==> src/rtl/execute_pipe_if.sv <==
// execute_pipe_if: execute-stage inputs and memory-stage outputs of execute_pipe.
// The slave modport is the pipeline stage; master is whoever drives decode/execute.
interface execute_pipe_if;
    logic [31:0] RD1E;
    logic [31:0] RD2E;
    logic [31:0] ImmExtE;
    logic [3:0]  WA3E;
    logic        PCSrcE;
    logic        RegWriteE;
    logic        MemtoRegE;
    logic        MemWriteE;
    logic        ALUSrcE;
    logic        FlagWriteE;
    logic [2:0]  ALUControlE;
    logic [3:0]  CondE;
    logic        StallM;
    logic        FlushM;
    logic [31:0] ALUResultM;
    logic [31:0] WriteDataM;
    logic [3:0]  WA3M;
    logic        PCSrcM;
    logic        RegWriteM;
    logic        MemtoRegM;
    logic        MemWriteM;
    logic [3:0]  FlagsOut;

    modport slave (
        input  RD1E, RD2E, ImmExtE, WA3E,
        input  PCSrcE, RegWriteE, MemtoRegE, MemWriteE, ALUSrcE, FlagWriteE,
        input  ALUControlE, CondE, StallM, FlushM,
        output ALUResultM, WriteDataM, WA3M,
        output PCSrcM, RegWriteM, MemtoRegM, MemWriteM, FlagsOut
    );

    modport master (
        output RD1E, RD2E, ImmExtE, WA3E,
        output PCSrcE, RegWriteE, MemtoRegE, MemWriteE, ALUSrcE, FlagWriteE,
        output ALUControlE, CondE, StallM, FlushM,
        input  ALUResultM, WriteDataM, WA3M,
        input  PCSrcM, RegWriteM, MemtoRegM, MemWriteM, FlagsOut
    );
endinterface

==> src/rtl/execute_pipe.sv <==
// execute_pipe: ARM-style execute stage -- ALU, NZCV flag register and the
// execute/memory pipeline register with stall and flush.
// Conditional execution is compiled in only when EXEC_COND_EN is defined;
// without it every instruction executes and CondE is ignored.
module execute_pipe (
    input logic           clk,
    input logic           reset,
    execute_pipe_if.slave bus
);
    logic [31:0] src_a;
    logic [31:0] src_b;
    logic [31:0] alu_result;
    logic [32:0] sum;
    logic        flag_c;
    logic        flag_v;
    logic [3:0]  flags_new;
    logic        cond_ex;
    logic        flag_we;

    logic [3:0]  flags_q;
    logic [31:0] alu_result_q;
    logic [31:0] write_data_q;
    logic [3:0]  wa3_q;
    logic        pcsrc_q;
    logic        regwrite_q;
    logic        memtoreg_q;
    logic        memwrite_q;

    // ALU and candidate flags; C and V carry over unless the op is ADD/SUB
    always_comb begin
        src_a      = bus.RD1E;
        src_b      = bus.ALUSrcE ? bus.ImmExtE : bus.RD2E;
        sum        = 33'd0;
        alu_result = 32'd0;
        flag_c     = flags_q[1];
        flag_v     = flags_q[0];
        case (bus.ALUControlE)
            3'b000: begin
                sum        = {1'b0, src_a} + {1'b0, src_b};
                alu_result = sum[31:0];
                flag_c     = sum[32];
                flag_v     = (src_a[31] == src_b[31]) && (alu_result[31] != src_a[31]);
            end
            3'b001: begin
                // A + ~B + 1 so the carry-out reads as "no borrow"
                sum        = {1'b0, src_a} + {1'b0, ~src_b} + 33'd1;
                alu_result = sum[31:0];
                flag_c     = sum[32];
                flag_v     = (src_a[31] != src_b[31]) && (alu_result[31] != src_a[31]);
            end
            3'b010: alu_result = src_a & src_b;
            3'b011: alu_result = src_a | src_b;
            3'b100: alu_result = src_a ^ src_b;
            3'b101: alu_result = src_b;
            3'b110: alu_result = src_a << src_b[4:0];
            3'b111: alu_result = src_a >> src_b[4:0];
        endcase
        flags_new = {alu_result[31], alu_result == 32'd0, flag_c, flag_v};
    end

`ifdef EXEC_COND_EN
    logic n_flag;
    logic z_flag;
    logic c_flag;
    logic v_flag;

    assign {n_flag, z_flag, c_flag, v_flag} = flags_q;

    // Condition check against the flags as they stand before this instruction
    always_comb begin
        cond_ex = 1'b1;
        case (bus.CondE)
            4'b0000: cond_ex = z_flag;
            4'b0001: cond_ex = ~z_flag;
            4'b0010: cond_ex = c_flag;
            4'b0011: cond_ex = ~c_flag;
            4'b0100: cond_ex = n_flag;
            4'b0101: cond_ex = ~n_flag;
            4'b0110: cond_ex = v_flag;
            4'b0111: cond_ex = ~v_flag;
            4'b1000: cond_ex = c_flag & ~z_flag;
            4'b1001: cond_ex = ~c_flag | z_flag;
            4'b1010: cond_ex = (n_flag == v_flag);
            4'b1011: cond_ex = (n_flag != v_flag);
            4'b1100: cond_ex = ~z_flag & (n_flag == v_flag);
            4'b1101: cond_ex = z_flag | (n_flag != v_flag);
            default: cond_ex = 1'b1;
        endcase
    end
`else
    logic unused_cond;

    assign unused_cond = ^bus.CondE;
    assign cond_ex     = 1'b1;
`endif

    assign flag_we = bus.FlagWriteE & cond_ex & ~bus.StallM & ~bus.FlushM;

    // NZCV register: written only by an advancing, condition-passing flag setter
    always_ff @(posedge clk) begin
        if (reset) begin
            flags_q <= 4'b0000;
        end else if (flag_we) begin
            flags_q <= flags_new;
        end
    end

    // Execute/memory register: flush bubbles the controls, stall holds everything
    always_ff @(posedge clk) begin
        if (reset) begin
            alu_result_q <= 32'd0;
            write_data_q <= 32'd0;
            wa3_q        <= 4'd0;
            pcsrc_q      <= 1'b0;
            regwrite_q   <= 1'b0;
            memtoreg_q   <= 1'b0;
            memwrite_q   <= 1'b0;
        end else if (bus.FlushM) begin
            pcsrc_q      <= 1'b0;
            regwrite_q   <= 1'b0;
            memtoreg_q   <= 1'b0;
            memwrite_q   <= 1'b0;
        end else if (!bus.StallM) begin
            alu_result_q <= alu_result;
            write_data_q <= bus.RD2E;
            wa3_q        <= bus.WA3E;
            pcsrc_q      <= bus.PCSrcE & cond_ex;
            regwrite_q   <= bus.RegWriteE & cond_ex;
            memtoreg_q   <= bus.MemtoRegE;
            memwrite_q   <= bus.MemWriteE & cond_ex;
        end
    end

    assign bus.ALUResultM = alu_result_q;
    assign bus.WriteDataM = write_data_q;
    assign bus.WA3M       = wa3_q;
    assign bus.PCSrcM     = pcsrc_q;
    assign bus.RegWriteM  = regwrite_q;
    assign bus.MemtoRegM  = memtoreg_q;
    assign bus.MemWriteM  = memwrite_q;
    assign bus.FlagsOut   = flags_q;
endmodule

==> src/flat_wrapper.sv <==
// flat-port wrapper written by rule: the top's interface ports become plain ports
module execute_pipe_flat 
  (clk, reset, bus_RD1E, bus_RD2E, bus_ImmExtE, bus_WA3E, bus_PCSrcE, bus_RegWriteE, bus_MemtoRegE, bus_MemWriteE, bus_ALUSrcE, bus_FlagWriteE, bus_ALUControlE, bus_CondE, bus_StallM, bus_FlushM, bus_ALUResultM, bus_WriteDataM, bus_WA3M, bus_PCSrcM, bus_RegWriteM, bus_MemtoRegM, bus_MemWriteM, bus_FlagsOut);
  execute_pipe_if bus_i ();
  input logic clk;
  input logic reset;
  input wire logic [$bits(bus_i.RD1E)-1:0] bus_RD1E;
  input wire logic [$bits(bus_i.RD2E)-1:0] bus_RD2E;
  input wire logic [$bits(bus_i.ImmExtE)-1:0] bus_ImmExtE;
  input wire logic [$bits(bus_i.WA3E)-1:0] bus_WA3E;
  input wire logic [$bits(bus_i.PCSrcE)-1:0] bus_PCSrcE;
  input wire logic [$bits(bus_i.RegWriteE)-1:0] bus_RegWriteE;
  input wire logic [$bits(bus_i.MemtoRegE)-1:0] bus_MemtoRegE;
  input wire logic [$bits(bus_i.MemWriteE)-1:0] bus_MemWriteE;
  input wire logic [$bits(bus_i.ALUSrcE)-1:0] bus_ALUSrcE;
  input wire logic [$bits(bus_i.FlagWriteE)-1:0] bus_FlagWriteE;
  input wire logic [$bits(bus_i.ALUControlE)-1:0] bus_ALUControlE;
  input wire logic [$bits(bus_i.CondE)-1:0] bus_CondE;
  input wire logic [$bits(bus_i.StallM)-1:0] bus_StallM;
  input wire logic [$bits(bus_i.FlushM)-1:0] bus_FlushM;
  output wire logic [$bits(bus_i.ALUResultM)-1:0] bus_ALUResultM;
  output wire logic [$bits(bus_i.WriteDataM)-1:0] bus_WriteDataM;
  output wire logic [$bits(bus_i.WA3M)-1:0] bus_WA3M;
  output wire logic [$bits(bus_i.PCSrcM)-1:0] bus_PCSrcM;
  output wire logic [$bits(bus_i.RegWriteM)-1:0] bus_RegWriteM;
  output wire logic [$bits(bus_i.MemtoRegM)-1:0] bus_MemtoRegM;
  output wire logic [$bits(bus_i.MemWriteM)-1:0] bus_MemWriteM;
  output wire logic [$bits(bus_i.FlagsOut)-1:0] bus_FlagsOut;
  assign bus_i.RD1E = bus_RD1E;
  assign bus_i.RD2E = bus_RD2E;
  assign bus_i.ImmExtE = bus_ImmExtE;
  assign bus_i.WA3E = bus_WA3E;
  assign bus_i.PCSrcE = bus_PCSrcE;
  assign bus_i.RegWriteE = bus_RegWriteE;
  assign bus_i.MemtoRegE = bus_MemtoRegE;
  assign bus_i.MemWriteE = bus_MemWriteE;
  assign bus_i.ALUSrcE = bus_ALUSrcE;
  assign bus_i.FlagWriteE = bus_FlagWriteE;
  assign bus_i.ALUControlE = bus_ALUControlE;
  assign bus_i.CondE = bus_CondE;
  assign bus_i.StallM = bus_StallM;
  assign bus_i.FlushM = bus_FlushM;
  assign bus_ALUResultM = bus_i.ALUResultM;
  assign bus_WriteDataM = bus_i.WriteDataM;
  assign bus_WA3M = bus_i.WA3M;
  assign bus_PCSrcM = bus_i.PCSrcM;
  assign bus_RegWriteM = bus_i.RegWriteM;
  assign bus_MemtoRegM = bus_i.MemtoRegM;
  assign bus_MemWriteM = bus_i.MemWriteM;
  assign bus_FlagsOut = bus_i.FlagsOut;
  execute_pipe u_core (.clk(clk), .reset(reset), .bus(bus_i));
endmodule
==> config.mk <==
export PLATFORM = ihp-sg13g2
export DESIGN_NAME = execute_pipe_flat
export DESIGN_NICKNAME = d
export VERILOG_FILES = /design/src/rtl/execute_pipe_if.sv /design/src/rtl/execute_pipe.sv /design/src/flat_wrapper.sv
export SDC_FILE = /design/constraint.sdc
export NUM_CORES = 1
export LEC_CHECK = 0
export ABC_CLOCK_PERIOD_IN_PS = 3200
export BUFFER_PORTS_ARGS = -buffer_cell sg13g2_buf_2
export CORE_ASPECT_RATIO = 1.5
export CORE_MARGIN = 22
export CORE_UTILIZATION = 55
export DETAILED_ROUTE_END_ITERATION = 12
export PLACE_DENSITY = 0.79
export SYNTH_ARGS = -nofsm -noshare
export SYNTH_HDL_FRONTEND = slang
export SYNTH_SLANG_ARGS = --single-unit
==> constraint.sdc <==
create_clock -name clk -period 3.2 [get_ports clk]
set_input_delay 0 -clock clk [delete_from_list [all_inputs] [get_ports clk]]
set_output_delay 0 -clock clk [all_outputs]
set_load 0.01 [all_outputs]
==> ihp-sg13g2_excerpts/config.mk <==
# Excerpt of ihp-sg13g2/config.mk
# A value set with ?= is a default, which the design's own settings replace.
export DONT_USE_CELLS += \
sg13g2_lgcp_1 \
sg13g2_sighold \
sg13g2_slgcp_1 \
sg13g2_dfrbp_2
export MIN_ROUTING_LAYER    ?= Metal2
export MAX_ROUTING_LAYER    ?= Metal5
==> ihp-sg13g2_excerpts/tech.lef <==
# Excerpt of ihp-sg13g2/lef/sg13g2_tech.lef
LAYER Metal2
  TYPE ROUTING ;
  DIRECTION VERTICAL ;
  PITCH 0.48 ;
  WIDTH 0.20 ;
END Metal2
LAYER Metal3
  TYPE ROUTING ;
  DIRECTION HORIZONTAL ;
  PITCH 0.42 ;
  WIDTH 0.20 ;
END Metal3
LAYER Metal4
  TYPE ROUTING ;
  DIRECTION VERTICAL ;
  PITCH 0.48 ;
  WIDTH 0.20 ;
END Metal4
LAYER Metal5
  TYPE ROUTING ;
  DIRECTION HORIZONTAL ;
  PITCH 0.42 ;
  WIDTH 0.20 ;
END Metal5
# Excerpt of ihp-sg13g2/lef/sg13g2_stdcell.lef
SITE CoreSite
  CLASS CORE ;
  SIZE 0.48 BY 3.78 ;
END CoreSite
==> ihp-sg13g2_excerpts/setRC.tcl <==
# Excerpt of ihp-sg13g2/setRC.tcl
# Resistance in kohm and capacitance in pF, per um of wire. Final timing uses extracted values instead.
set_layer_rc -layer Metal2 -resistance 2.53519E-03 -capacitance 1.69121E-04
set_layer_rc -layer Metal3 -resistance 1.54329E-03 -capacitance 1.82832E-04
set_layer_rc -layer Metal4 -resistance 6.31424E-04 -capacitance 1.66454E-04
set_layer_rc -layer Metal5 -resistance 6.84051E-04 -capacitance 8.57431E-05
set_wire_rc -signal -resistance 2.07259E-03 -capacitance 1.73072E-04
set_wire_rc -clock -resistance 2.48603E-03 -capacitance 1.44812E-04
==> ihp-sg13g2_excerpts/cells.lib <==
/* An excerpt, not the whole library; the values are those that the flow read. Cells: for some kinds
   of gate, the type with the most total area after synthesis of run 1. Some cells of the worst
   setup path after synthesis of run 1 are included. Delay tables are given for some arcs of that
   path, cut to the rows and columns near its slews and loads. Of an arc's conditions, only those
   that set its delay on the path are kept. Other cells, attributes and tables are omitted. */
/* ihp-sg13g2/lib/sg13g2_stdcell_typ_1p20V_25C.lib */
library (sg13g2_stdcell_typ_1p20V_25C) {
  delay_model : table_lookup;
  capacitive_load_unit (1,pf);
  leakage_power_unit : "1pW";
  time_unit : "1ns";
  voltage_unit : "1V";
  nom_temperature : 25;
  nom_voltage : 1.2;
  operating_conditions (sg13g2_stdcell_typ_1p20V_25C) {
    process : 1;
    temperature : 25;
    voltage : 1.2;
  }
  lu_table_template (TIMING_DELAY_7x7ds1) {
    variable_1 : input_net_transition;
    variable_2 : total_output_net_capacitance;
  }
  cell (sg13g2_a221oi_1) {
    area : 14.5152;
    pin (Y) {
      direction : "output";
      function : "!((A1*A2)+(B1*B2)+C1)";
      timing () {
        related_pin : "B2";
        timing_sense : negative_unate;
        timing_type : combinational;
        when : "(A1 * !A2 * B1 * !C1)";
        cell_rise (TIMING_DELAY_7x7ds1) {
          index_1 ("0.0186, 0.0966, 0.174");
          index_2 ("0.001, 0.0234, 0.039");
          values ( \
            "0.107336, 0.3069, 0.444153", \
            "0.136267, 0.33759, 0.475176", \
            "0.157489, 0.364341, 0.502094" \
          );
        }
      }
    }
    pin (A1) {
      direction : "input";
      capacitance : 0.00296655;
    }
    pin (A2) {
      direction : "input";
      capacitance : 0.00300247;
    }
    pin (B1) {
      direction : "input";
      capacitance : 0.00292453;
    }
    pin (B2) {
      direction : "input";
      capacitance : 0.00302059;
    }
    pin (C1) {
      direction : "input";
      capacitance : 0.0028559;
    }
  }
  cell (sg13g2_and3_1) {
    area : 12.7008;
    pin (X) {
      direction : "output";
      function : "(A*B*C)";
      timing () {
        related_pin : "B";
        timing_sense : positive_unate;
        timing_type : combinational;
        cell_fall (TIMING_DELAY_7x7ds1) {
          index_1 ("0.0186, 0.0966");
          index_2 ("0.001, 0.0234, 0.039");
          values ( \
            "0.0656577, 0.1233, 0.158554", \
            "0.102498, 0.161188, 0.196473" \
          );
        }
      }
    }
    pin (A) {
      direction : "input";
      capacitance : 0.00253572;
    }
    pin (B) {
      direction : "input";
      capacitance : 0.00251441;
    }
    pin (C) {
      direction : "input";
      capacitance : 0.00252248;
    }
  }
  cell (sg13g2_buf_8) {
    area : 23.5872;
    pin (X) {
      direction : "output";
      function : "A";
      timing () {
        related_pin : "A";
        timing_sense : positive_unate;
        timing_type : combinational;
        cell_fall (TIMING_DELAY_7x7ds1) {
          index_1 ("0.0186, 0.0966");
          index_2 ("0.001, 0.1872");
          values ( \
            "0.0630408, 0.128584", \
            "0.100198, 0.166951" \
          );
        }
      }
    }
    pin (A) {
      direction : "input";
      capacitance : 0.00856578;
    }
  }
  cell (sg13g2_dfrbpq_1) {
    area : 48.9888;
    cell_leakage_power : 510.516;
    pin (Q) {
      direction : "output";
      function : "IQ";
    }
    pin (CLK) {
      direction : "input";
      capacitance : 0.00276968;
    }
    pin (D) {
      direction : "input";
      capacitance : 0.00141962;
    }
    pin (RESET_B) {
      direction : "input";
      capacitance : 0.00508666;
    }
    ff (IQ,IQN) {
      clear : "RESET_B'";
      clocked_on : "CLK";
      next_state : "D";
    }
  }
  cell (sg13g2_mux2_1) {
    area : 18.144;
    cell_leakage_power : 246.339;
    pin (X) {
      direction : "output";
      function : "(!S*A0)+(S*A1)";
    }
    pin (A0) {
      direction : "input";
      capacitance : 0.00278055;
    }
    pin (A1) {
      direction : "input";
      capacitance : 0.00288461;
    }
    pin (S) {
      direction : "input";
      capacitance : 0.00505031;
    }
  }
  cell (sg13g2_nand2_1) {
    area : 7.2576;
    cell_leakage_power : 81.2456;
    pin (Y) {
      direction : "output";
      function : "!(A*B)";
    }
    pin (A) {
      direction : "input";
      capacitance : 0.00288593;
    }
    pin (B) {
      direction : "input";
      capacitance : 0.00297812;
    }
  }
  cell (sg13g2_nand4_1) {
    area : 10.8864;
    pin (Y) {
      direction : "output";
      function : "!(A*B*C*D)";
      timing () {
        related_pin : "A";
        timing_sense : negative_unate;
        timing_type : combinational;
        cell_fall (TIMING_DELAY_7x7ds1) {
          index_1 ("0.174, 0.3294, 0.6408");
          index_2 ("0.001, 0.0234");
          values ( \
            "0.101703, 0.302745", \
            "0.128065, 0.362824", \
            "0.166688, 0.458366" \
          );
        }
      }
    }
    pin (A) {
      direction : "input";
      capacitance : 0.00287103;
    }
    pin (B) {
      direction : "input";
      capacitance : 0.00301034;
    }
    pin (C) {
      direction : "input";
      capacitance : 0.00302907;
    }
    pin (D) {
      direction : "input";
      capacitance : 0.00299934;
    }
  }
  cell (sg13g2_nor4_1) {
    area : 10.8864;
    pin (Y) {
      direction : "output";
      function : "!(A+B+C+D)";
      timing () {
        related_pin : "B";
        timing_sense : negative_unate;
        timing_type : combinational;
        cell_rise (TIMING_DELAY_7x7ds1) {
          index_1 ("0.0186, 0.0966");
          index_2 ("0.001, 0.0234, 0.039");
          values ( \
            "0.110973, 0.377816, 0.561058", \
            "0.136035, 0.404107, 0.587948" \
          );
        }
      }
    }
    pin (A) {
      direction : "input";
      capacitance : 0.00298675;
    }
    pin (B) {
      direction : "input";
      capacitance : 0.003003;
    }
    pin (C) {
      direction : "input";
      capacitance : 0.00297233;
    }
    pin (D) {
      direction : "input";
      capacitance : 0.00283259;
    }
  }
  cell (sg13g2_o21ai_1) {
    area : 9.072;
    cell_leakage_power : 126.64;
    pin (Y) {
      direction : "output";
      function : "!((A1+A2)*B1)";
      timing () {
        related_pin : "A1";
        timing_sense : negative_unate;
        timing_type : combinational;
        cell_fall (TIMING_DELAY_7x7ds1) {
          index_1 ("0.0186, 0.0966, 0.174");
          index_2 ("0.001, 0.0234, 0.039");
          values ( \
            "0.0463427, 0.141384, 0.206096", \
            "0.0732122, 0.176555, 0.241735", \
            "0.089886, 0.206298, 0.274053" \
          );
        }
      }
    }
    pin (A1) {
      direction : "input";
      capacitance : 0.00337155;
    }
    pin (A2) {
      direction : "input";
      capacitance : 0.0033406;
    }
    pin (B1) {
      direction : "input";
      capacitance : 0.00320963;
    }
  }
}
# Yosys cells after proc, flatten, opt, wreduce, memory -nomap -nowiden
# Cells that the tools add are included.
[classes] add_sub_neg=3 eq_ne=11 shift=2 n_mux=4 n_bitwise=8 n_reduce_logical=8
[ops] cell="case mux 32 bit (8 select lines)" n=1
[ops] cell="adder 32 x 32 -> 33 bit" n=2
[ops] cell="adder 33 x 1 -> 33 bit, second input constant" n=1
[ops] cell="AND 32 bit" n=1
[ops] cell="logical NOT 32 bit" n=1
[ops] cell="two-way mux 32 bit" n=1
[ops] cell="inverter 32 bit" n=1
[ops] cell="bitwise OR 32 bit" n=1
[ops] cell="<< shifter 32 x 5 -> 32 bit" n=1
[ops] cell=">> shifter 32 x 5 -> 32 bit" n=1
[ops] cell="XOR 32 bit" n=1
[ops] cell="equality test 3 bit, second input constant" n=4
[ops] cell="equality test 3 x 2 -> 1 bit, second input constant" n=2
[ops] cell="case mux 1 bit (2 select lines)" n=2
[ops] cell="AND reduction 2 bit" n=2
[ops] cell="equality test 3 x 1 -> 1 bit, second input constant" n=1
[ops] cell="logical NOT 3 bit" n=1
[ops] cell="!= test 1 bit" n=3
[ops] cell="AND 1 bit" n=2
[ops] cell="logical AND 1 bit" n=2
[ops] cell="inverter 1 bit" n=2
[ops] cell="nonzero test 2 bit" n=1
[ops] cell="OR reduction 2 bit" n=1
[ops] cell="equality test 1 bit" n=1
[totals] ff_bits=76 output_inout_bits=76 wordCells=45

# Longest topological paths before layout
# Gate-level depths: netlist of run 1.
[depth] word_depth=7 ltp_mapped=28 mapped_depth_nobuf=19

# Worst setup path before layout of run 1
# OpenSTA, ideal clock, no wires.
[synth_timing] kind="input to register" start="input bus_ALUSrcE" end="register u_core.flags_q[2] (netlist: u_core.bus.FlagsOut[2])" arrival_ns=2.992 slack_ns=0.078 stages=28 path_buffers=9 cell_sequence="buf_16 mux2_1 buf_4 o21ai_1 a22oi_1 buf_1 o21ai_1 o21ai_1 buf_2 or3_2 buf_8 and3_1 a221oi_1 buf_4 nand2_1 a22oi_1 or2_1 buf_4 a221oi_1 buf_2 nor4_1 nor4_2 a221oi_1 buf_4 xor2_1 a221oi_1 nand4_1 o21ai_1"
[synth_between] elab_chain_len=6 elab_cells_between_ends=12
[synth_lines] item="start: declaration" line="flat_wrapper.sv:15" source="input wire logic [$bits(bus_i.ALUSrcE)-1:0] bus_ALUSrcE;"
[synth_lines] item="two-way mux 32 bit (*)" line="execute_pipe.sv:32" source="src_b = bus.ALUSrcE ? bus.ImmExtE : bus.RD2E;"
[synth_lines] item="inverter 32 bit" line="execute_pipe.sv:46" source="sum = {1'b0, src_a} + {1'b0, ~src_b} + 33'd1;"
[synth_lines] item="adder 32 x 32 -> 33 bit" line="execute_pipe.sv:46"
[synth_lines] item="adder 33 x 1 -> 33 bit" line="execute_pipe.sv:46"
[synth_lines] item="case mux 32 bit (8 select lines) (*)" line="execute_pipe.sv:37" source="case (bus.ALUControlE)"
[synth_lines] item="logical NOT 32 bit (*)" line="execute_pipe.sv:58" source="flags_new = {alu_result[31], alu_result == 32'd0, flag_c, flag_v};"
[synth_lines] item="end signal: assignment" line="execute_pipe.sv:104" source="flags_q <= flags_new;"
[synth_lines] item="end: declaration" line="execute_pipe.sv:20" source="logic [3:0] flags_q;"
# Mark *: on every way between the ends. The rest lies on a longest branch, timed or not.
# A chain may end at the register's enable or synchronous reset.

# Worst setup path in the final report of run 1
# Ends and elaborated chain as after synthesis.

# The excerpt's cells in the synthesized netlist of run 1
[synth_cells_by_type] lib_cell="dfrbpq_1" n=76 total_area_um2=3723.1
[synth_cells_by_type] lib_cell="o21ai_1" n=235 total_area_um2=2131.9
[synth_cells_by_type] lib_cell="mux2_1" n=95 total_area_um2=1723.7
[synth_cells_by_type] lib_cell="nand2_1" n=231 total_area_um2=1676.5
[synth_cells_by_type] lib_cell="a221oi_1" n=56 total_area_um2=812.9
[synth_cells_by_type] lib_cell="nand4_1" n=17 total_area_um2=185.1
[synth_cells_by_type] lib_cell="and3_1" n=9 total_area_um2=114.3
[synth_cells_by_type] lib_cell="buf_8" n=4 total_area_um2=94.3
[synth_cells_by_type] lib_cell="nor4_1" n=7 total_area_um2=76.2
[synth_cells_by_type] lib_cell="types not in the excerpt (30)" n=1091 total_area_um2=10938.8
[synth_cells_by_type] lib_cell="total" n=1821 total_area_um2=21476.9

# Slew, load and delay along the worst setup path after synthesis of run 1
# OpenSTA, ideal clock, no wires.
[synth_launch] kind="input to register" port_arrival_ns=0.0000
[synth_arcs] lib_cell="buf_16" pins="A -> X" edge_in_out="rise -> rise" input_slew_ns=0.0000 output_load_pF=0.0474 cell_delay_ns=0.0561 t_out_ns=0.0561
[synth_arcs] lib_cell="mux2_1" pins="S -> X" edge_in_out="rise -> fall" input_slew_ns=0.0249 output_load_pF=0.0036 cell_delay_ns=0.1488 t_out_ns=0.2050
[synth_arcs] lib_cell="buf_4" pins="A -> X" edge_in_out="fall -> fall" input_slew_ns=0.0363 output_load_pF=0.0295 cell_delay_ns=0.0908 t_out_ns=0.2957
[synth_arcs] lib_cell="o21ai_1" pins="A2 -> Y" edge_in_out="fall -> rise" input_slew_ns=0.0376 output_load_pF=0.0063 cell_delay_ns=0.1032 t_out_ns=0.3989
[synth_arcs] lib_cell="a22oi_1" pins="B1 -> Y" edge_in_out="rise -> fall" input_slew_ns=0.1001 output_load_pF=0.0022 cell_delay_ns=0.0716 t_out_ns=0.4705
[synth_arcs] lib_cell="buf_1" pins="A -> X" edge_in_out="fall -> fall" input_slew_ns=0.0494 output_load_pF=0.0110 cell_delay_ns=0.0905 t_out_ns=0.5610
[synth_arcs] lib_cell="o21ai_1" pins="A2 -> Y" edge_in_out="fall -> rise" input_slew_ns=0.0442 output_load_pF=0.0065 cell_delay_ns=0.1072 t_out_ns=0.6682
[synth_arcs] lib_cell="o21ai_1" pins="A1 -> Y" edge_in_out="rise -> fall" input_slew_ns=0.1028 output_load_pF=0.0026 cell_delay_ns=0.0819 t_out_ns=0.7501
[synth_arcs] lib_cell="buf_2" pins="A -> X" edge_in_out="fall -> fall" input_slew_ns=0.0443 output_load_pF=0.0114 cell_delay_ns=0.0871 t_out_ns=0.8372
[synth_arcs] lib_cell="or3_2" pins="C -> X" edge_in_out="fall -> fall" input_slew_ns=0.0316 output_load_pF=0.0084 cell_delay_ns=0.1669 t_out_ns=1.0041
[synth_arcs] lib_cell="buf_8" pins="A -> X" edge_in_out="fall -> fall" input_slew_ns=0.0494 output_load_pF=0.0083 cell_delay_ns=0.0803 t_out_ns=1.0844
[synth_arcs] lib_cell="and3_1" pins="B -> X" edge_in_out="fall -> fall" input_slew_ns=0.0199 output_load_pF=0.0029 cell_delay_ns=0.0713 t_out_ns=1.1557
[synth_arcs] lib_cell="[4 not listed]"
[synth_arcs] lib_cell="or2_1" pins="A -> X" edge_in_out="rise -> rise" input_slew_ns=0.1211 output_load_pF=0.0039 cell_delay_ns=0.1096 t_out_ns=1.7010
[synth_arcs] lib_cell="buf_4" pins="A -> X" edge_in_out="rise -> rise" input_slew_ns=0.0301 output_load_pF=0.0120 cell_delay_ns=0.0860 t_out_ns=1.7870
[synth_arcs] lib_cell="a221oi_1" pins="B1 -> Y" edge_in_out="rise -> fall" input_slew_ns=0.0300 output_load_pF=0.0026 cell_delay_ns=0.0571 t_out_ns=1.8442
[synth_arcs] lib_cell="buf_2" pins="A -> X" edge_in_out="fall -> fall" input_slew_ns=0.0693 output_load_pF=0.0175 cell_delay_ns=0.1070 t_out_ns=1.9512
[synth_arcs] lib_cell="nor4_1" pins="B -> Y" edge_in_out="fall -> rise" input_slew_ns=0.0409 output_load_pF=0.0057 cell_delay_ns=0.1742 t_out_ns=2.1254
[synth_arcs] lib_cell="nor4_2" pins="C -> Y" edge_in_out="rise -> fall" input_slew_ns=0.1586 output_load_pF=0.0180 cell_delay_ns=0.1016 t_out_ns=2.2270
[synth_arcs] lib_cell="a221oi_1" pins="B2 -> Y" edge_in_out="fall -> rise" input_slew_ns=0.0676 output_load_pF=0.0039 cell_delay_ns=0.1511 t_out_ns=2.3781
[synth_arcs] lib_cell="buf_4" pins="A -> X" edge_in_out="rise -> rise" input_slew_ns=0.1197 output_load_pF=0.0164 cell_delay_ns=0.1342 t_out_ns=2.5124
[synth_arcs] lib_cell="xor2_1" pins="B -> X" edge_in_out="rise -> fall" input_slew_ns=0.0380 output_load_pF=0.0030 cell_delay_ns=0.0549 t_out_ns=2.5673
[synth_arcs] lib_cell="a221oi_1" pins="A2 -> Y" edge_in_out="fall -> rise" input_slew_ns=0.0441 output_load_pF=0.0100 cell_delay_ns=0.2085 t_out_ns=2.7758
[synth_arcs] lib_cell="nand4_1" pins="A -> Y" edge_in_out="rise -> fall" input_slew_ns=0.1932 output_load_pF=0.0032 cell_delay_ns=0.1247 t_out_ns=2.9005
[synth_arcs] lib_cell="o21ai_1" pins="A2 -> Y" edge_in_out="fall -> rise" input_slew_ns=0.0999 output_load_pF=0.0014 cell_delay_ns=0.0918 t_out_ns=2.9923
[synth_path_end] arrival_ns=2.9923 required_time_ns=3.0702 slack_ns=0.0779

==> results.toml, run 1 <==
[setup_path]
cp.arrival_ns = 3.42
cp-start-kind = "input port"
r2r-end = "u_core.bus.MemWriteM"
cp_slowest_cell = "mux2_1"
cp_cell_sequence = "buf_8, buf_1, mux2_1, buf_1, buf_1, buf_1, buf_1, mux2_1, a22oi_1, nand3_1, a21oi_1, nand4_1, nor4_2, nand4_1, nor4_2, nand4_1, nor2_1, nand4_1, nor3_2, and4_1, nand4_1, o21ai_1"
r2r_start = "u_core.bus.MemWriteM"
criticalPathCategory = "in2reg"
cp_slowest_stage_delay_ns = 0.23
crit_required_ns = 3.38
crit_path_end_kind = "flip-flop"
crit_fanout = 7
reg2reg_depth = 3
r2r_setup_slack_ns = 2.33

[min_path]
hold_start = "bus_RD2E[0]"
hold_class = "in2reg"
hold_path_end = "u_core.bus.WriteDataM[0]"
holdPathStages = 4

[sta]
slew_headroom = 0.8663
fmax_mhz = 308.9
skew_ns = 0
drv_fanout = 1
finalHoldViolations = 0
rsz0062_at_grt = "true"
layout_setup_ws_ns = -0.03715
worst_pin_slew_ns = 0.3353
setup-tns-final_ns = -0.03715
setup_viol = 1
finalMaxSlewViolations = 0
min_period_over_period = 1.012
hold_ws_ns = 0.01371
finalCriticalPeriod_ns = 3.237

[synth]
synth_comb_area_leader = "simple AND/OR/NAND/NOR gates"
muxShareOfSynthArea = 0.1512
seq_area_frac_synth = 0.1734
postSynthCellCount = 1821
synth-main-ff-cell = "dfrbpq_1"
synth_compound_area_frac = 0.2588
syn_area_um2 = 21480
synth.distinct_cells = 39
syn_area_per_cell_um2 = 11.80
synthSimpleGateAreaFrac = 0.2736
ys_warn_count = 1
ys_ff_latch = 76
synth_xor_area_frac = 0.03447

[power]
worst_ir_drop_vdd_v = 0.004910
p_clk_frac = 0.262
p_int_mw = 2.826
p_seq_frac = 0.326
p_switching_mw = 1.357
comb_power_share = 0.412
total_power_mw = 4.184
power_density_nw_per_um2 = 154.7
switching_share = 0.3244
leakage_nw = 860.3

[status]
status = "complete, but fails checks"
failed_checks = "fanout limit, setup timing"

[final_layout]
postLayoutCellArea_um2 = 27040
nFillCells = 1965
areaGrowthSynthToFinish_pct = 25.90
nNetsFinal = 2511
multiInputGateArea_um2 = 15530
antennaDiodeCount = 0
seq_area_um2 = 3723
drive_gt1_frac = 0.1144

[floorplanning]
core-area_um2 = 38290
tap_cells = 0
die_h_um = 286.0
dieArea_um2 = 58740
initial_core_util = 0.5609
io_pins = 193
rows = 63
die_x_um = 205.4

[grt]
antenna_found_initial = 0
grt_pass1_vias = 14682
grt_usage = 0.1620
grt_overflow = 0
grt_pass1_wl_um = 107400
grt_max_degree = 17

[route]
drt-pass1-iter-count = 5
drc = 0
routed-via-count = 16693
avgRoutedWirePerCell_um = 30.99
drt_iter0_drc = 1966
wirelength_um = 74250
ant_nets = 0
vias_per_cell = 6.967

[clocking]
ctsRootBufferMaster = "buf_8"
clkTransAtPathRegs_ns = 0.03
clk_path_buf_depth = 2
numCtsBuffers = 17
clock-sinks = 76
cts_max_level = 4
cts_tree = "done"
clkLatencyLatePin_ns = 0.31

[placement]
hpwl_um = 59820
gp_congestion = 0.6719
preCtsSetupSlack_ns = -0.3588
placed_area_um2 = 25290
port_buffers = 188

[job]
max_cap_violations = 0
==> per-stage QoR <==
stage,utilization,cells
after floorplan,-,1896
after global placement,0.6604,2318
after detailed placement,0.6604,2318
after CTS,0.6989,2383
after global routing,0.7062,2396
final,0.7062,2396
==> power groups by stage <==
stage	combinational (mW)	sequential, mW	clock, mW
final	1.72	1.36	1.10
after global routing	1.83	1.37	1.15
after CTS	1.63	1.36	1.10
after detailed placement	1.59	1.37	0
after global placement	1.55	1.37	0
after floorplan	1.03	1.38	0
==> layout by cell type (no fill, tap or decap), drive strengths merged, types with 50 or more instances in the layout <==
cell type	count
o21ai	235
nor3	59
a22oi	53
nor2	179
buf	705
mux2	95
a221oi	56
inv	50
tiehi	76
a21oi	188
dfrbpq	76
nand2	232
==> critical path: cells and delay by family <==
family          cells  cell delay (ns)
buf+inv             6             0.94
simple gates       11             1.74
mux                 2             0.39
compound gates      3             0.33
==> timing repair <==
action	4_1_cts	5_1_grt
pin swaps	1	47
setup buffers	2	14
endpoints found under the hold margin	43	0
resized for setup	1	39
hold buffers	42	0
setup endpoints to repair	3	8
==> metal layers <==
layer / GRT usage / wire, um / share of wire / vias up
Metal1: - / - / - / 7541
Metal2: 0.4186 / 32720 / 0.44 / 7501
Metal3: 0.2006 / 26620 / 0.36 / 1588
Metal4: 0.06135 / 14590 / 0.20 / 63
Metal5: 0 / 317 / 0.0043 / -
==> cells by family (layout without fill, tap and decap cells) <==
kind of cell              after synthesis  in the layout
buffers and inverters                 297            797
AOI/OAI and AO/OA                     557            557
muxes                                 135            135
and+or+nand+nor                       704            704
DFF                                    76             76
xor gates and xnor gates               51             51
other                                   1             76
==> synthesized netlist by cell type (18+ instances only) <==
master    instances  area, um2
a22oi_1          53      575.0
a21oi_1         185       1678
a21o_1           25      317.5
mux4_1           40       1524
inv_1            46      250.4
buf_2            33      299.4
nor2b_1          38      344.7
nand2_1         231       1677
xnor2_1          43      624.2
nand2b_1         31      281.2
mux2_1           95       1724
o21ai_1         235       2132
dfrbpq_1         76       3723
a221oi_1         56      812.9
nor2_1          178       1292
nor3_1           57      517.1
buf_1           201       1459
nand3_1          46      417.3
or2_1            18      163.3
and2_1           43      390.1
==> area by class of cell <==
class | instances | area share
multi-input combinational | 1447 | 0.5743
clock inverter | 4 | 0.0008052
tie | 76 | 0.02040
timing repair buffer | 730 | 0.2299
inverter | 46 | 0.009259
sequential | 76 | 0.1377
clock buffer | 17 | 0.02771
==> worst max-delay path by stage <==
stage | startpoint | end | slack (ns) | cells past startpoint
final | bus_ALUSrcE | u_core.bus.FlagsOut[2] | -0.04 | 22
after global routing | bus_RD2E[6] | u_core.bus.FlagsOut[2] | -0.13 | 23
after CTS | bus_ALUSrcE | u_core.bus.FlagsOut[2] | 0.008 | 23
after detailed placement | bus_ALUSrcE | u_core.bus.ALUResultM[31] | -0.36 | 26
after global placement | bus_ALUSrcE | u_core.bus.FlagsOut[2] | -0.23 | 21
after floorplan | bus_ALUSrcE | u_core.bus.FlagsOut[2] | 0.08 | 28
==> flip-flops by register name (all words and copies together), names as in the netlist <==
register,cells
u_core.bus.ALUResultM,32
u_core.bus.FlagsOut,4
u_core.bus.MemWriteM,1
u_core.bus.MemtoRegM,1
u_core.bus.PCSrcM,1
u_core.bus.RegWriteM,1
u_core.bus.WA3M,4
u_core.bus.WriteDataM,32
No activity file was read; power rests on OpenSTA's default activity.
==> run 2: changes to the inputs <==
--- a/config.mk
+++ b/config.mk
@@ -5,13 +5,12 @@
 export SDC_FILE = /design/constraint.sdc
 export NUM_CORES = 1
 export LEC_CHECK = 0
-export ABC_CLOCK_PERIOD_IN_PS = 3200
+export ABC_CLOCK_PERIOD_IN_PS = 2700
 export BUFFER_PORTS_ARGS = -buffer_cell sg13g2_buf_2
 export CORE_ASPECT_RATIO = 1.5
 export CORE_MARGIN = 22
-export CORE_UTILIZATION = 55
+export CORE_UTILIZATION = 30
 export DETAILED_ROUTE_END_ITERATION = 12
-export PLACE_DENSITY = 0.79
 export SYNTH_ARGS = -nofsm -noshare
 export SYNTH_HDL_FRONTEND = slang
 export SYNTH_SLANG_ARGS = --single-unit
==> constraint.sdc (replaced) <==
create_clock -name clk -period 2.7 [get_ports clk]
set_input_delay 0 -clock clk [delete_from_list [all_inputs] [get_ports clk]]
set_output_delay 0 -clock clk [all_outputs]
set_load 0.01 [all_outputs]
==> run 2 against run 1 <==
  * The run still ends with fanout limit, setup timing unresolved
  * Non-clock buffer count increased by 145
  * Die area increased by 66%
  * Sequential share of layout area decreased by 0.58 points
  * Utilization decreased by 31 points
  * Design area increased by 4.4%
  * Power increased by 21%
  * Clock power increased by 22%
  * Final cell count increased by 6.1%
  * Critical path type unchanged
  * Critical endpoint unchanged
  * Largest cell class unchanged
  * Largest power group unchanged
==> results.toml, run 2 (synthesis results as in run 1) <==
[setup_path]
r2r_setup_slack_ns = 1.87
crit_fanout = 8
crit_required_ns = 2.81
cp.arrival_ns = 3.28
criticalPathCategory = "in2reg"
cp-start-kind = "input port"
startpoint = "bus_ALUSrcE"
cp_slowest_stage_delay_ns = 0.23
crit_family = "simple AND/OR/NAND/NOR gates"
r2r_start = "u_core.bus.WA3M[0]"
crit_path_end_kind = "flip-flop"
cp_cell_sequence = "buf_16, mux2_1, buf_2, buf_2, buf_1, buf_2, mux4_1, mux2_1, inv_1, o21ai_1, a221oi_1, o21ai_1, a221oi_1, nand4_1, nor4_1, nand4_1, nor4_2, nand4_1, nor2_1, nand4_1, nor3_2, and4_1, nand4_1, o21ai_1"
timing.critical_path.mode_cell = "nand4_1"
cp_slowest_cell = "nand4_1"
critical_path.n_buffers_inverters = 6

[clocking]
ctsRootBufferMaster = "buf_16"
cts_max_level = 4
clkLatencyLatePin_ns = 0.24
clock-sinks = 76
cts_tree = "done"
clk_path_buf_depth = 2
clkTransAtPathRegs_ns = 0.03
numCtsBuffers = 17

[sta]
drv_fanout = 1
fmax_mhz = 315.8
rsz0062_at_grt = "true"
min_period_over_period = 1.173
finalCriticalPeriod_ns = 3.166
layout_setup_ws_ns = -0.4663
setup-tns-final_ns = -3.784
setup_viol = 11
finalHoldViolations = 0
slew_headroom = 0.8323
skew_ns = 0
finalMaxSlewViolations = 0
worst_pin_slew_ns = 0.4204

[grt]
grt_max_degree = 17
metal3_usage = 0.1535
grt_pass1_vias = 15426
busiest_layer = "Metal2"
grt_overflow = 0
grt_usage = 0.1007
antenna_found_initial = 1
gr-usage-metal4 = 0.01849
gr-usage-metal2 = 0.2419
grt_pass1_wl_um = 111900

[final_layout]
postLayoutCellArea_um2 = 28230
final_common_cell = "buf_1"
drive_gt1_frac = 0.1196
final_util = 0.3986
instances_no_fill = 2541
antennaDiodeCount = 0
areaGrowthSynthToFinish_pct = 31.45
nNetsFinal = 2656
final_cell_mix = "589 x buf_1, 235 x o21ai_1, 234 x buf_2, 228 x nand2_1, 178 x a21oi_1"

[placement]
placedCellCount = 2458
port_buffers = 188
hpwl_um = 64460
placed_area_um2 = 26330
gp_congestion = 0.6242

[route]
wirelength_um = 76020
ant_nets = 0
wl_metal2_um = 34390
drt-pass1-iter-count = 5
drc = 0
metal3WireLength_um = 32580
drt_iter0_drc = 1287
vias_per_cell = 6.395
metal4_length_um = 8907
routed-via-count = 16249
avgRoutedWirePerCell_um = 29.92

[floorplanning]
rows = 86
io_pins = 193
die_h_um = 371.7
initial_core_util = 0.3032
tap_cells = 0
dieArea_um2 = 97560
core-area_um2 = 70840
die_x_um = 262.5

[status]
failed_checks = "fanout limit, setup timing"
status = "complete, but fails checks"

[power]
power_density_nw_per_um2 = 179.7
leakage_nw = 2792
worst_ir_drop_vdd_v = 0.006968

[job]
max_cap_violations = 0

[min_path]
hold_class = "in2reg"
hold_start = "bus_RD2E[17]"
==> run 2: changes by cell type in the layout (fill, tap and decap cells not counted), moves of 3 or more <==
cell	before	now
dlygate4sd3_1	40	35
buf_2	217	234
a21oi_2	5	10
a21oi_1	183	178
buf_1	460	589
buf_8	5	8
==> run 2: what timing repair did <==
action                                  CTS  global route
endpoints found under the hold margin    29             4
gates cloned                              0             0
pin swaps                                27            28
hold buffers                             31             4
resized for setup                        44            15
endpoints found under the setup margin   13            14
setup buffers                            25             9
==> run 2: layer usage <==
| layer | part of all wire | vias up |
|---|---|---|
| Metal1 | - | 7829 |
| Metal3 | 0.43 | 954 |
| Metal5 | 0.0018 | - |
| Metal2 | 0.45 | 7436 |
| Metal4 | 0.12 | 30 |
==> run 2: area by class of cell <==
| type | count | area, um2 |
|---|---|---|
| Fill cell | 4683 | 42610 |
| Sequential cell | 76 | 3723 |
| Clock inverter | 4 | 21.77 |
| Tie cell | 76 | 551.6 |
| Inverter | 46 | 250.4 |
| Timing Repair Buffer | 875 | 7350 |
| Multi-Input combinational cell | 1447 | 15570 |
| Clock buffer | 17 | 771.1 |
==> run 2: power by group <==
group          internal, mW  total, mW  switching [mW]
clock                 0.912       1.34           0.427
sequential             1.60       1.61          0.0184
combinational         0.926       2.12            1.19
==> run 2: through the flow <==
step	total power [mW]	hold WS, ns	setup WS [ns]
after CTS	5.034	0.001323	-0.3753
final	5.073	0.03452	-0.4663
after global routing	5.339	0.009670	-0.6427
after detailed placement	3.599	0.1765	-1.049
after global placement	3.563	0.1728	-0.8154
after floorplan	2.853	0.1058	-0.4097
==> run 2: worst paths after layout <==
kind / end / cells past startpoint
worst max-delay path: u_core.bus.FlagsOut[2] / 24
worst min-delay path: u_core.bus.WriteDataM[17] / 4
worst max register to register: u_core.bus.WA3M[0] / 3
worst min register to register: u_core.bus.FlagsOut[1] / 2
==> run 2: tightest hold or removal path, cell delays in order <==
cell     delay [ns]
buf_2          0.06
buf_1          0.06
nand2_1        0.03
a21oi_1        0.05
==> run 3: changes to the inputs <==
--- a/config.mk
+++ b/config.mk
@@ -5,12 +5,13 @@
 export SDC_FILE = /design/constraint.sdc
 export NUM_CORES = 1
 export LEC_CHECK = 0
-export ABC_CLOCK_PERIOD_IN_PS = 2700
+export ABC_CLOCK_PERIOD_IN_PS = 2800
 export BUFFER_PORTS_ARGS = -buffer_cell sg13g2_buf_2
 export CORE_ASPECT_RATIO = 1.5
 export CORE_MARGIN = 22
 export CORE_UTILIZATION = 30
 export DETAILED_ROUTE_END_ITERATION = 12
+export PLACE_DENSITY_LB_ADDON = 0.25
 export SYNTH_ARGS = -nofsm -noshare
 export SYNTH_HDL_FRONTEND = slang
 export SYNTH_SLANG_ARGS = --single-unit
==> constraint.sdc (replaced) <==
create_clock -name clk -period 2.8 [get_ports clk]
set_input_delay 0 -clock clk [delete_from_list [all_inputs] [get_ports clk]]
set_output_delay 0 -clock clk [all_outputs]
set_load 0.01 [all_outputs]
==> run 3 against run 2 <==
  * The run still ends with fanout limit, setup timing unresolved
  * Utilization up 0.15 points
  * Via count down 0.88%
  * Combinational power down 2%
  * Global-route usage up 0.47 points
  * Final cell count up 0.28%
  * Setup slack worse by 0.050 ns
  * First-iteration DRC count down 4.7%
  * Worst hold slack better by 0.052 ns
==> results.toml, run 3 (synthesis results as in run 1) <==
[status]
status = "complete, but fails checks"
failed_checks = "fanout limit, setup timing"

[route]
drt-pass1-iter-count = 5
vias_per_cell = 6.321
metal4_length_um = 8360
wl_metal2_um = 39350
wirelength_um = 79560
drc = 0
routed-via-count = 16106
ant_nets = 0
metal3WireLength_um = 31690
avgRoutedWirePerCell_um = 31.23
drt_iter0_drc = 1227

[floorplanning]
die_x_um = 262.5
initial_core_util = 0.3032
rows = 86
dieArea_um2 = 97560
die_h_um = 371.7
tap_cells = 0
core-area_um2 = 70840
io_pins = 193

[power]
p_int_mw = 3.321
leakage_nw = 2769
comb_power_share = 0.422
switching_share = 0.3253
p_clk_frac = 0.262
worst_ir_drop_vdd_v = 0.004635
total_power_mw = 4.925
p_seq_frac = 0.316
power_density_nw_per_um2 = 173.8
p_switching_mw = 1.602

[clocking]
cts_tree = "done"
cts_max_level = 4
clock-sinks = 76
ctsRootBufferMaster = "buf_16"
clkLatencyLatePin_ns = 0.22
clkTransAtPathRegs_ns = 0.03
numCtsBuffers = 17
clk_path_buf_depth = 2

[sta]
drv_fanout = 1
min_period_over_period = 1.184
rsz0062_at_grt = "true"
setup_viol = 13
skew_ns = 0
finalHoldViolations = 0
worst_pin_slew_ns = 0.4284
layout_setup_ws_ns = -0.5164
finalCriticalPeriod_ns = 3.316
finalMaxSlewViolations = 0
slew_headroom = 0.8292
hold_ws_ns = 0.08638
fmax_mhz = 301.5

[final_layout]
areaGrowthSynthToFinish_pct = 31.96
nNetsFinal = 2663
final_common_cell = "buf_1"
final_cell_mix = "581 x buf_1, 243 x buf_2, 235 x o21ai_1, 231 x nand2_1, 179 x a21oi_1"
instances_no_fill = 2548
antennaDiodeCount = 0
drive_gt1_frac = 0.1224

[placement]
placedCellCount = 2450
hpwl_um = 68230
gp_congestion = 0.6239
port_buffers = 188

[grt]
grt_pass1_wl_um = 114900
grt_usage = 0.1054
grt_pass1_vias = 15152
antenna_found_initial = 0
grt_overflow = 0
grt_max_degree = 17

[setup_path]
crit_family = "simple AND/OR/NAND/NOR gates"
cp_slowest_stage_delay_ns = 0.26
critical_path.n_buffers_inverters = 10
cp_slowest_cell = "a221oi_1"
cp.arrival_ns = 3.41
cp-start-kind = "input port"
crit_path_end_kind = "flip-flop"
timing.critical_path.mode_cell = "buf_1"
criticalPathCategory = "in2reg"
crit_required_ns = 2.90
r2r_setup_slack_ns = 1.94
crit_fanout = 5

[min_path]
hold_class = "in2reg"

[job]
max_cap_violations = 0
==> run 3: cell types whose count changed in the layout (fill, tap and decap cells not counted), moves of 2 or more <==
| cell | change |
|---|---|
| dlygate4sd3_1 | +5 |
| buf_2 | +9 |
| nand2_2 | -3 |
| buf_4 | +2 |
| nand2_1 | +3 |
| nor3_2 | +2 |
| buf_1 | -8 |
| nor3_1 | -2 |
==> run 3: final timing paths <==
| check | startpoint | to | cells past startpoint |
|---|---|---|---|
| max | bus_ALUSrcE | u_core.bus.FlagsOut[2] | 29 |
| min | bus_RD2E[0] | u_core.bus.WriteDataM[0] | 4 |
| max reg2reg | u_core.bus.MemWriteM | u_core.bus.MemWriteM | 3 |
| min reg2reg | u_core.bus.FlagsOut[1] | u_core.bus.FlagsOut[1] | 2 |
==> run 3: power groups by stage <==
| stage | Clock (mW) | Combinational (mW) | Sequential (mW) |
|---|---|---|---|
| floorplan | 0 | 1.18 | 1.58 |
| finish | 1.29 | 2.08 | 1.56 |
| detailed placement | 0 | 1.94 | 1.57 |
| global placement | 0 | 1.92 | 1.57 |
| CTS | 1.31 | 2.02 | 1.56 |
| global route | 1.36 | 2.25 | 1.56 |
==> run 3: what timing repair did <==
item / in CTS / in global routing
gates resized for setup: 34 / 29
pin swaps: 30 / 19
hold buffers: 38 / 2
setup endpoints to repair: 11 / 16
endpoints found under the hold margin: 37 / 2
setup buffers: 29 / 12
==> run 3: per-layer routing <==
layer   part of all wire  global-route usage  up-vias
Metal1                 -                   -     7839
Metal2              0.49              0.2708     7435
Metal3              0.40              0.1484      817
Metal4              0.11             0.01729       15
Metal5            0.0020                   0        -
==> run 3: tightest hold or removal path, cell delays in order <==
cell and delay (ns):
buf_2 0.06, buf_1 0.11, nand2_1 0.05, a21oi_1 0.06
==> run 3: stage by stage <==
step / setup slack, ns / util / setup TNS [ns] / cell area (um2)
finish: -0.5164 / 0.4001 / -3.796 / 28340
global route: -0.6557 / 0.4001 / -5.908 / 28340
CTS: -0.4077 / 0.3968 / -2.602 / 28110
detailed placement: -0.9563 / 0.3714 / -9.504 / 26310
global placement: -0.8978 / 0.3714 / -8.229 / 26310
floorplan: -0.3103 / - / -1.232 / 22020
==> run 3: area by class of cell <==
type	instances	area, um2
clock buffers	17	771.1
fillers	4753	42500
tie cells	76	551.6
flip-flops and latches	76	3723
repair buffers	882	7461
multi-input cells	1447	15560
inverters	46	250.4
clock inverters	4	21.77
